<file path="src/rtl/mips_pkg.sv">
// mips_pkg: shared instruction field positions, widths and fetch buffer entry type.
package mips_pkg;
    localparam int OPC_HI   = 31;
    localparam int OPC_LO   = 26;
    localparam int RS_HI    = 25;
    localparam int RS_LO    = 21;
    localparam int RT_HI    = 20;
    localparam int RT_LO    = 16;
    localparam int RD_HI    = 15;
    localparam int RD_LO    = 11;
    localparam int IMM10_HI = 9;
    localparam int IMM10_LO = 0;
    localparam int OPC_W    = 6;
    localparam int REG_W    = 5;
    localparam int IMM10_W  = 10;
    localparam logic [31:0] DEFAULT_RESET_PC = 32'h0000_0000;
    typedef struct packed {
        logic [31:0] pc;
        logic [31:0] instr;
    } fetch_entry_t;
endpackage

</file>
<file path="src/rtl/fetch_skid_fifo.sv">
// fetch_skid_fifo: 2-entry {pc, instr} buffer; entry 0 is always the head register.
module fetch_skid_fifo
    import mips_pkg::*;
(
    input  logic         clk,
    input  logic         rst_n,
    input  logic         push_i,
    input  fetch_entry_t push_data_i,
    input  logic         pop_i,
    input  logic         flush_i,
    output fetch_entry_t head_o,
    output logic [1:0]   count_o,
    output logic         empty_o,
    output logic         full_o
);
    fetch_entry_t ent_q [2];
    fetch_entry_t ent_d [2];
    logic [1:0] cnt_q, cnt_d, base;
    logic pop_en;

    always_comb begin
        ent_d  = ent_q;
        pop_en = pop_i && cnt_q != 2'd0;
        base   = cnt_q - {1'b0, pop_en};
        if (pop_en) ent_d[0] = ent_q[1];
        if (push_i && base != 2'd2) ent_d[base[0]] = push_data_i;
        cnt_d  = flush_i ? 2'd0 : base + {1'b0, push_i && base != 2'd2};
    end

    always_ff @(posedge clk or negedge rst_n) begin
        if (!rst_n) begin
            ent_q <= '{default: '0};
            cnt_q <= 2'd0;
        end else begin
            ent_q <= ent_d;
            cnt_q <= cnt_d;
        end
    end

    // The credit rule upstream must make a push into a full, non-popping buffer impossible.
    always_ff @(posedge clk) begin
        if (rst_n) assert (!(push_i && !flush_i && base == 2'd2)) else $error("fetch_skid_fifo overflow");
    end

    assign head_o  = ent_q[0];
    assign count_o = cnt_q;
    assign empty_o = cnt_q == 2'd0;
    assign full_o  = cnt_q == 2'd2;
endmodule

</file>
<file path="src/rtl/instr_fetch.sv">
// instr_fetch: PC, credit-limited imem requests, stale-response dropping and
// a 2-entry decoded-output buffer.
module instr_fetch
    import mips_pkg::*;
#(
    parameter logic [31:0] RESET_PC        = DEFAULT_RESET_PC,
    parameter int          MAX_OUTSTANDING = 2
) (
    input  logic               clk,
    input  logic               rst_n,
    output logic               imem_req_valid,
    input  logic               imem_req_ready,
    output logic [31:0]        imem_addr,
    input  logic               imem_rsp_valid,
    input  logic [31:0]        imem_rsp_data,
    input  logic               redirect_valid,
    input  logic [31:0]        redirect_pc,
    output logic               out_valid,
    input  logic               out_ready,
    output logic [31:0]        out_pc,
    output logic [31:0]        out_instr,
    output logic [OPC_W-1:0]   out_opcode,
    output logic [REG_W-1:0]   out_rs,
    output logic [REG_W-1:0]   out_rt,
    output logic [REG_W-1:0]   out_rd,
    output logic [IMM10_W-1:0] out_imm10
);
    logic [31:0] pc_q, pc_d;
    logic [1:0]  outst_q, outst_d, drop_q, drop_d, fifo_cnt, aq_idx;
    logic [31:0] aq_q [2];
    logic [31:0] aq_d [2];
    logic        req_fire, rsp_from_aq, fifo_empty, fifo_full;
    fetch_entry_t head, push_ent;

    assign imem_req_valid = rst_n && !redirect_valid &&
                            ({1'b0, outst_q} + {1'b0, fifo_cnt} < 3'(MAX_OUTSTANDING));
    assign imem_addr      = pc_q;
    assign req_fire       = imem_req_valid && imem_req_ready;
    // With nothing in flight, a response can only answer the request fired this same cycle.
    assign rsp_from_aq    = imem_rsp_valid && outst_q != 2'd0;
    assign aq_idx         = outst_q - {1'b0, rsp_from_aq};
    assign push_ent       = '{pc: rsp_from_aq ? aq_q[0] : pc_q, instr: imem_rsp_data};

    always_comb begin
        aq_d = aq_q;
        if (rsp_from_aq) aq_d[0] = aq_q[1];
        if (req_fire && !(imem_rsp_valid && outst_q == 2'd0)) aq_d[aq_idx[0]] = pc_q;
        pc_d    = redirect_valid ? redirect_pc : (req_fire ? pc_q + 32'd4 : pc_q);
        outst_d = outst_q + {1'b0, req_fire} - {1'b0, imem_rsp_valid};
        drop_d  = redirect_valid ? outst_q - {1'b0, imem_rsp_valid}
                                 : drop_q - {1'b0, imem_rsp_valid && drop_q != 2'd0};
    end

    always_ff @(posedge clk or negedge rst_n) begin
        if (!rst_n) begin
            pc_q    <= RESET_PC;
            outst_q <= 2'd0;
            drop_q  <= 2'd0;
            aq_q    <= '{default: '0};
        end else begin
            pc_q    <= pc_d;
            outst_q <= outst_d;
            drop_q  <= drop_d;
            aq_q    <= aq_d;
        end
    end

    fetch_skid_fifo u_fifo (
        .clk         (clk),
        .rst_n       (rst_n),
        .push_i      (imem_rsp_valid && drop_q == 2'd0 && !redirect_valid),
        .push_data_i (push_ent),
        .pop_i       (out_valid && out_ready && !redirect_valid),
        .flush_i     (redirect_valid),
        .head_o      (head),
        .count_o     (fifo_cnt),
        .empty_o     (fifo_empty),
        .full_o      (fifo_full)
    );

    assign out_valid  = !fifo_empty;
    assign out_pc     = head.pc;
    assign out_instr  = head.instr;
    assign out_opcode = head.instr[OPC_HI:OPC_LO];
    assign out_rs     = head.instr[RS_HI:RS_LO];
    assign out_rt     = head.instr[RT_HI:RT_LO];
    assign out_rd     = head.instr[RD_HI:RD_LO];
    assign out_imm10  = head.instr[IMM10_HI:IMM10_LO];

    logic unused;
    assign unused = fifo_full;
endmodule

</file>
<file path="config.mk">
export PLATFORM = ihp-sg13g2
export DESIGN_NAME = instr_fetch
export DESIGN_NICKNAME = d
export VERILOG_FILES = /design/src/rtl/mips_pkg.sv /design/src/rtl/fetch_skid_fifo.sv /design/src/rtl/instr_fetch.sv
export SDC_FILE = /design/constraint.sdc
export NUM_CORES = 1
export LEC_CHECK = 0
export BUFFER_PORTS_ARGS = -buffer_cell sg13g2_buf_2
export CAP_MARGIN = 15
export CORE_MARGIN = 22
export CORE_UTILIZATION = 57
export DETAILED_ROUTE_END_ITERATION = 10
export PLACE_DENSITY_LB_ADDON = 0.15
export SLEW_MARGIN = 5
export SYNTH_ARGS = -nofsm -noshare
export SYNTH_HDL_FRONTEND = slang
export SYNTH_SLANG_ARGS = --single-unit
export TNS_END_PERCENT = 5
</file>
<file path="constraint.sdc">
create_clock -name clk -period 1.5 [get_ports clk]
set_input_delay 0.3 -clock clk [delete_from_list [all_inputs] [get_ports clk]]
set_output_delay 0.3 -clock clk [all_outputs]
set_load 0.02 [all_outputs]
</file>
==> impl_metrics.tcl, run 1 <==
set metrics [dict create \
    drv_cap 0 \
    yosysWarnings 1 \
    vias 8739 \
    wl_metal3_um 19930 \
    min_path_type "input port to flip-flop" \
    setup_viol 0 \
    cp-end-kind "flip-flop" \
    drive_above_1_share_pct 21.49 \
    htree_levels 3 \
    synthCells 1190 \
    start_util_pct 57.75 \
    drt_first_pass_iters 5 \
    worstPathRequired_ns 1.66 \
    max_freq_mhz 725.2 \
    pin_count 199 \
    clk_pin_slew_ns 0.03 \
    drt-initial-drc-count 406 \
    drv_fanout 0 \
    wl_metal4_um 433 \
    cpPeakStageDelay_ns 0.25 \
    yosysSeqAreaShare_pct 54.04 \
    outcome "finished clean" \
    cts.path.max_buffers 3 \
    ir_drop_v 0.01764 \
    synth_nets 1260 \
    clock-root-buffer "buf_8" \
    cts_buffers 38 \
    grt_pass1_vias 9102 \
    cts_tree "built" \
    syn_area_per_cell_um2 17.52 \
    nFillCells 1670 \
    drc 0 \
    clock_latency_ns 0.29 \
    p_per_area_mw_per_mm2 939.9 \
    design.core.area_mm2 0.03611 \
    area_delta_synth_final_pct 17.18 \
    nWellTaps 0 \
    synth.distinct_cells 35 \
    cpMaxStageDelayCell "dfrbpq_1" \
    fin_skew_ns 0.006775 \
    diodes 0 \
    drt-total-wl_um 40160 \
    netlist_area_mm2 0.02085 \
    start_kind "flip-flop" \
    die_x_um 235.3 \
    rsz0062_at_grt "no" \
    path_buf_inv 3 \
    wire_per_inst_um 27.93 \
    p_leak_nw 914.8 \
    pre_cts_ws_ns -0.1934 \
    min_period_ns 1.379 \
    grt_max_degree 9 \
    antenna_found_initial 0 \
    rrSetupSlack_ns 0.12 \
    grt_use_total_pct 9.611 \
    ctsHoldBuffers 0 \
    ys.flop_type "dfrbpq_1" \
    crit_type "flip-flop to flip-flop" \
    fin_tns_setup_ns 0 \
    hpwl_um 31950 \
    portBuffers 198 \
    place_congestion 0.5744 \
    rows 50 \
    via_per_inst 6.077 \
    worst-path-max-fanout 8 \
    finalCritPeriodShare_pct 91.93 \
    hold_viol 0 \
    relSlewSlack_pct 84.79 \
    critical-path-top-delay-family "simple AND/OR/NAND/NOR gates" \
    ant_nets 0 \
    tightest_slew_ns 0.3813 \
    die_h_um 235.3 \
    die_area_mm2 0.05535 \
    ys_seq_elements 230 \
    maxSlewViolCount 0 \
    grt_pass1_wl_um 62770 \
    grt_overflow 0 \
    clock-sinks 230 \
    setup_ws_ns 0.1210 \
    metal2_length_um 19790 \
    layout.nets 1506 \
    crit_chain "or2_1 > and3_2 > buf_8 > buf_2 > buf_2 > nor2b_1 > a21oi_1 > a21oi_1" \
    arrival_ns 1.54 \
    cts_setup_buffers 0 \
]
## per-layer routing
layer | track usage, % | part of all wire [%]
Metal5 | 0 | 0
Metal4 | 0 | 1.1
Metal3 | 16.69 | 50
Metal2 | 22.32 | 49
## synthesized netlist by cell type (7+ instances only)
library cell	n	area (µm²)
dfrbpq_1	230	11270
a21oi_1	153	1388
buf_1	125	907.2
nand2_1	113	820.1
mux2_1	112	2032
o21ai_1	99	898.1
nor2_1	79	573.4
and2_1	56	508.0
buf_2	48	435.5
nor2b_1	40	362.9
nand3_1	21	190.5
nand4_1	18	196.0
inv_1	15	81.65
buf_8	11	259.5
buf_4	10	145.2
xnor2_1	8	116.1
a22oi_1	7	75.94
xor2_1	7	101.6
## worst register-to-register path, delay by kind of cell, from the launching register on
family	cells	stage delay, ns
compound gates	2	0.15
buf+inv	3	0.41
flops	1	0.25
simple gates	3	0.44
## state kept, by name (all words and copies together) (netlist names)
register	cells
outst_q	2
imem_addr	32
aq_q	64
u_fifo.count_o	2
u_fifo.head_o	64
u_fifo.ent_q	64
drop_q	2
## cell type report
cell class                 count  area, µm²  area share (%)
sequential                   230      11270           46.12
inverter                      16      88.91          0.3639
clock buffer                  41       1664           6.810
clock inverter                 1      7.258         0.02970
multi-input combinational    749       7702           31.52
timing repair buffer         401       3703           15.16
## timing repair
action | 4_1_cts | 5_1_grt
pin swaps | 0 | 1
cloned | 0 | 0
gates resized for setup | 2 | 1
setup endpoints to repair | 17 | 17
## logic make-up (layout without fill, tap and decap cells)
kind of cell / after synthesis / in the layout / share of synthesized area [%]
simple gates: 360 / 360 / 14.59
compound gates: 261 / 261 / 11.46
flops: 230 / 230 / 54.04
buf+inv: 211 / 459 / 9.024
mux: 113 / 113 / 9.842
xor+xnor: 15 / 15 / 1.044
## cell usage in the layout, fill, tap and decap left out, types with 2 or more instances in the layout
cell type,n
a22oi_1,7
or2_1,4
a21oi_1,153
and2_1,56
buf_4,10
nand2_1,113
nor2_1,79
xor2_1,7
nor2b_1,40
buf_8,25
o21ai_1,99
dfrbpq_1,230
nand4_1,18
buf_2,232
inv_1,15
buf_1,142
mux2_1,112
or3_1,4
nand2b_1,5
inv_2,2
and3_1,4
nor4_2,2
nand3_1,21
xnor2_1,8
nor3_1,5
buf_16,33
and4_1,2
nor4_1,2
## stage by stage
stage	util (%)	hold slack [ns]	std cells	power, mW	instance area (µm²)
3_3_place_gp	63.01	0.2712	1395	17.57	22750
4_1_cts	67.66	0.1536	1438	23.10	24430
3_5_place_dp	63.03	0.2762	1396	17.76	22760
5_1_grt	67.67	0.1407	1438	23.98	24430
6_report	67.67	0.1749	1438	22.97	24430
2_1_floorplan	-	0.2626	1190	16.05	20850
## path summary, 6_finish.rpt
check                      cells after the start                to         startpoint
setup / recovery                               8  u_fifo.head_o[4]  u_fifo.count_o[0]
hold / removal                                 3     imem_addr[30]    redirect_pc[30]
setup reg to reg                               8  u_fifo.head_o[4]  u_fifo.count_o[0]
hold reg to reg                                2  u_fifo.ent_q[35]   u_fifo.ent_q[35]
max in group asynchronous                      6          aq_q[11]              rst_n
min in group asynchronous                      2     imem_addr[23]              rst_n
## power by group
group	switching [mW]	total [mW]	internal, mW
sequential	0.907	12.5	11.6
combinational	2.72	5.13	2.41
clock	1.77	5.30	3.54
Note: power is estimated with default switching activity, not from simulation.
==> run 2, diff against run 1 <==
- BUFFER_PORTS_ARGS: -buffer_cell sg13g2_buf_2 -> unset
- CORE_UTILIZATION: 57 -> 62
- DONT_BUFFER_PORTS: unset -> 1
==> run 2 against run 1 <==
Maximum frequency is 0.97% lower. Clock skew is 0.0011 ns higher. First-iteration DRC count is 3.4% higher.
==> impl_metrics.tcl, run 2 (synthesis results as in run 1) <==
set metrics [dict create \
    outcome "finished clean" \
    rsz0062_at_grt "no" \
    place_congestion 0.5569 \
    drc 0 \
    grt_max_degree 232 \
    grt_use_total_pct 9.220 \
    grt_use_metal4_pct 0 \
    hp-start "redirect_valid" \
    crit_top_cell "nand4_1" \
    cts_tree "built" \
    grt_pass1_vias 7909 \
    metal2_usage_pct 20.99 \
    final_common_cell "dfrbpq_1" \
    worst-path-max-fanout 8 \
    ir_drop_v 0.02124 \
    pin_count 199 \
    arrival_ns 1.56 \
    finalCritPeriodShare_pct 92.84 \
    drive_above_1_share_pct 8.382 \
    cpPeakStageDelay_ns 0.23 \
    drt-total-wl_um 36200 \
    htree_levels 3 \
    clock-sinks 230 \
    crit_path_start "imem_addr[4]" \
    hold_viol 0 \
    clock-root-buffer "buf_8" \
    finalPower_mw 21.87 \
    reg2regPathDepth 7 \
    nFillCells 1532 \
    relSlewSlack_pct 85.58 \
    start_kind "flip-flop" \
    p_per_area_mw_per_mm2 982.3 \
    placed_cell_area_mm2 0.02060 \
    worstPathRequired_ns 1.66 \
    setup_ws_ns 0.1075 \
    p_leak_nw 839.8 \
    cts.path.max_buffers 3 \
    ctsHoldBuffers 0 \
    antenna_found_initial 0 \
    fin_skew_ns 0.007877 \
    wire_per_inst_um 30.34 \
    cts_resized 0 \
    tightest_slew_ns 0.3615 \
    die_x_um 227.4 \
    max_freq_mhz 718.1 \
    start_util_pct 62.84 \
    whs_path_depth 1 \
    portBuffers 0 \
    layout.nets 1261 \
    nWellTaps 0 \
    maxSlewViolCount 0 \
    rows 48 \
    drt_first_pass_iters 4 \
    cp-end-kind "flip-flop" \
    clock_latency_ns 0.29 \
    fin_tns_setup_ns 0 \
    cts_setup_buffers 0 \
    grt_pass1_wl_um 56030 \
    area_delta_synth_final_pct 6.796 \
    grt_overflow 0 \
    mostFrequentLayoutCells "dfrbpq_1 (230), a21oi_1 (153), nand2_1 (113)" \
    die_h_um 227.4 \
    drt-initial-drc-count 420 \
    via_per_inst 6.396 \
    metal3_usage_pct 16.35 \
    crit_chain "nand4_1 > nor4_2 > buf_8 > buf_1 > nand4_1 > or3_1 > nand4_1" \
    cpMaxStageDelayCell "nand4_1" \
    stdcell_area_mm2 0.02227 \
    crit_type "flip-flop to flip-flop" \
    hpwl_um 26810 \
    min_path_type "input port to flip-flop" \
    vias 7630 \
    drv_cap 0 \
    grt.busiest_layer "Metal2" \
    whs_ns 0.07799 \
    ant_nets 0 \
    die_area_mm2 0.05170 \
    diodes 0 \
    clk_pin_slew_ns 0.03 \
    drv_fanout 0 \
    pre_cts_ws_ns -0.03821 \
    setup_viol 0 \
    cts_buffers 38 \
    design.core.area_mm2 0.03318 \
    r2r_start "imem_addr[4]" \
    min_period_ns 1.393 \
]
run 2: final cells by class:
| type | instances | area (µm²) | share of cell area, % |
|---|---|---|---|
| inverter | 16 | 88.91 | 0.3993 |
| clock inverter | 1 | 7.258 | 0.03259 |
| timing repair buffer | 156 | 1539 | 6.909 |
| sequential | 230 | 11270 | 50.60 |
| multi-input combinational | 749 | 7702 | 34.59 |
| clock buffer | 41 | 1664 | 7.472 |
run 2: final timing paths:
check	endpoint	slack, ns
worst max-delay path	imem_addr[26]	0.11
worst min-delay path	u_fifo.count_o[1]	0.08
worst max register to register	imem_addr[26]	0.11
worst min register to register	u_fifo.ent_q[55]	0.28
max in group asynchronous	u_fifo.head_o[27]	1.08
min in group asynchronous	imem_addr[29]	0.15
run 2: layer usage:
| metal | part of all wire (%) | wire length (µm) |
|---|---|---|
| Metal3 | 50 | 18100 |
| Metal4 | 0.70 | 254 |
| Metal5 | 0 | 0 |
| Metal2 | 49 | 17840 |
run 2: report_power, final:
| group | internal (mW) | total (mW) | switching [mW] |
|---|---|---|---|
| combinational | 1.71 | 3.21 | 1.50 |
| clock | 3.54 | 5.32 | 1.78 |
| sequential | 11.6 | 13.3 | 1.72 |
run 2: critical path, delay by kind of cell, from the launching register on:
family | cells | cell delay, ns
flip-flops | 1 | 0.18
AND/OR/NAND/NOR | 5 | 0.82
buffers and inverters | 2 | 0.27
run 2: metrics by stage:
| step | utilization, % | std cells |
|---|---|---|
| CTS | 67.11 | 1193 |
| finish | 67.11 | 1193 |
| global route | 67.11 | 1193 |
| detailed placement | 62.07 | 1151 |
| global placement | 62.07 | 1151 |
| floorplan | - | 1190 |
==> run 3, diff against run 2 <==
==> constraint.sdc (replaced) <==
create_clock -name clk -period 1.5 [get_ports clk]
set_input_delay 0.075 -clock clk [delete_from_list [all_inputs] [get_ports clk]]
set_output_delay 0.075 -clock clk [all_outputs]
set_load 0.02 [all_outputs]
==> run 3 against run 2 <==
The flow now finishes with violations (hold timing). Register-to-register slack worse by 0.04 ns. Utilization is 3.6 points higher. Cell count is 6.9% higher. Clock power about the same. Sequential share of layout area is 2.5 points lower. Hold slack got worse by 0.14 ns. Wire length increased by 5.7%. Design area increased by 5.3%. Non-clock buffer count grew 82. Flip-flop and latch count is the same. First-iteration DRC count increased by 0.24%. Critical endpoint is now drop_q[1]. Largest cell class unchanged.
==> impl_metrics.tcl, run 3 (synthesis results as in run 1) <==
set metrics [dict create \
    outcome "finished, violations left" \
    violations "hold timing" \
    grt_overflow 0 \
    placed_cell_area_mm2 0.02029 \
    htree_levels 3 \
    cts.path.max_buffers 3 \
    cts_tree "built" \
    cts_buffers 38 \
    antenna_found_initial 0 \
    fin_util_pct 70.67 \
    nWellTaps 0 \
    hold_viol 32 \
    drv_fanout 0 \
    vias 8211 \
    start_kind "flip-flop" \
    design.core.area_mm2 0.03318 \
    diodes 0 \
    crit_chain "nor2_2 > xor2_1 > nand2_1 > dlygate4sd3_1 > o21ai_1 > dlygate4sd3_1" \
    p_leak_nw 802.6 \
    ff_latch_area_mm2 0.01127 \
    die_h_um 227.4 \
    drt-total-wl_um 38270 \
    drt-initial-drc-count 421 \
    finalPower_mw 22.05 \
    drt_first_pass_iters 4 \
    cp-end-kind "flip-flop" \
    clock_latency_ns 0.29 \
    rsz0062_at_grt "no" \
    rows 48 \
    fin_tns_setup_ns 0 \
    worstPathRequired_ns 1.67 \
    start_util_pct 62.84 \
    hpwl_um 26320 \
    relSlewSlack_pct 88.01 \
    via_per_inst 6.440 \
    min_period_ns 1.435 \
    ant_nets 0 \
    clock-sinks 230 \
    drc 0 \
    nFillCells 1395 \
    max_freq_mhz 696.6 \
    multi_input_area_mm2 0.007706 \
    mostFrequentLayoutCells "dfrbpq_1 (229), a21oi_1 (153), buf_1 (125)" \
    wire_per_inst_um 30.01 \
    grt_pass1_vias 8366 \
    worst-path-max-fanout 8 \
    min_path_type "input port to async pin" \
    cpPeakStageDelay_ns 0.39 \
    final_common_cell "dfrbpq_1" \
    layout.nets 1343 \
    stdcell_area_mm2 0.02345 \
    pin_count 199 \
    grt_pass1_wl_um 59270 \
    critical-path-top-delay-family "buffers and inverters" \
    die_area_mm2 0.05170 \
    place_congestion 0.5514 \
    clock-root-buffer "buf_8" \
    drive_above_1_share_pct 5.882 \
    maxSlewViolCount 0 \
    tightest_slew_ns 0.3007 \
    finalCritPeriodShare_pct 95.70 \
    pre_cts_ws_ns -0.03783 \
    cts_setup_buffers 0 \
    fin_skew_ns 0.009448 \
    whs_ns -0.06589 \
    die_x_um 227.4 \
    arrival_ns 1.61 \
    cpMaxStageDelayCell "dlygate4sd3_1" \
    grt_use_total_pct 9.745 \
    crit_type "flip-flop to flip-flop" \
    p_per_area_mw_per_mm2 940.1 \
    clk_pin_slew_ns 0.03 \
    crit_top_cell "dlygate4sd3_1" \
    grt_max_degree 232 \
    area_delta_synth_final_pct 12.47 \
    ir_drop_v 0.01613 \
    rrSetupSlack_ns 0.06 \
    setup_ws_ns 0.06451 \
    drv_cap 0 \
    setup_viol 0 \
    path_buf_inv 2 \
    portBuffers 0 \
]
-- run 3: cell types whose count changed in the layout (fill, tap and decap cells not counted) --
cell           delta
buf_1            +20
buf_2             -8
buf_4            -11
buf_8             -8
dfrbpq_1          -1
dfrbpq_2          +1
dlygate4sd3_1    +89
nor2_1            -1
nor2_2            +1
-- run 3: layout make-up --
| class | instances | share of cell area, % |
|---|---|---|
| repair buffers | 238 | 11.58 |
| clock buffers | 41 | 7.095 |
| multi-input cells | 749 | 32.86 |
| flip-flops and latches | 230 | 48.05 |
| inverters | 16 | 0.3791 |
| clock inverters | 1 | 0.03095 |
-- run 3: path summary, 6_finish.rpt --
kind	depth (start not counted)	to	from
setup reg to reg	6	drop_q[1]	outst_q[0]
hold reg to reg	2	u_fifo.ent_q[33]	u_fifo.ent_q[33]
max in group asynchronous	1	u_fifo.ent_q[62]	rst_n
min in group clk	4	outst_q[1]	imem_rsp_valid
setup / recovery	6	drop_q[1]	outst_q[0]
hold / removal	0	imem_addr[28]	rst_n
-- run 3: worst register-to-register path, stage by stage (launching register included) --
cell and delay [ns]:
dfrbpq_2 0.22, nor2_2 0.10, xor2_1 0.12, nand2_1 0.07
dlygate4sd3_1 0.39, o21ai_1 0.04, dlygate4sd3_1 0.38
-- run 3: power by group --
| group | internal, mW | switching (mW) |
|---|---|---|
| clock network | 3.54 | 1.77 |
| registers | 11.6 | 1.74 |
| logic | 1.81 | 1.56 |
| total | 17.0 | 5.07 |
-- run 3: layer usage --
metal | track usage, % | vias up | wire, µm
Metal5 | 0 | - | 0
Metal4 | 0.09415 | 0 | 807
Metal3 | 16.39 | 143 | 18250
Metal2 | 23.23 | 3785 | 19210
Metal1 | - | 4283 | -
-- run 3: per-stage QoR --
| step | hold WS, ns | std cells |
|---|---|---|
| final | -0.06589 | 1275 |
| after global routing | 0.03425 | 1275 |
| after CTS | 0.004974 | 1269 |
| after detailed placement | 0.1600 | 1140 |
| after global placement | 0.1570 | 1140 |
| after floorplan | 0.1720 | 1190 |
-- run 3: repair_timing --
action / CTS / global route
hold buffers: 87 / 2
setup endpoints to repair: 0 / 1
resized for setup: 0 / 2
endpoints found under the hold margin: 101 / 1
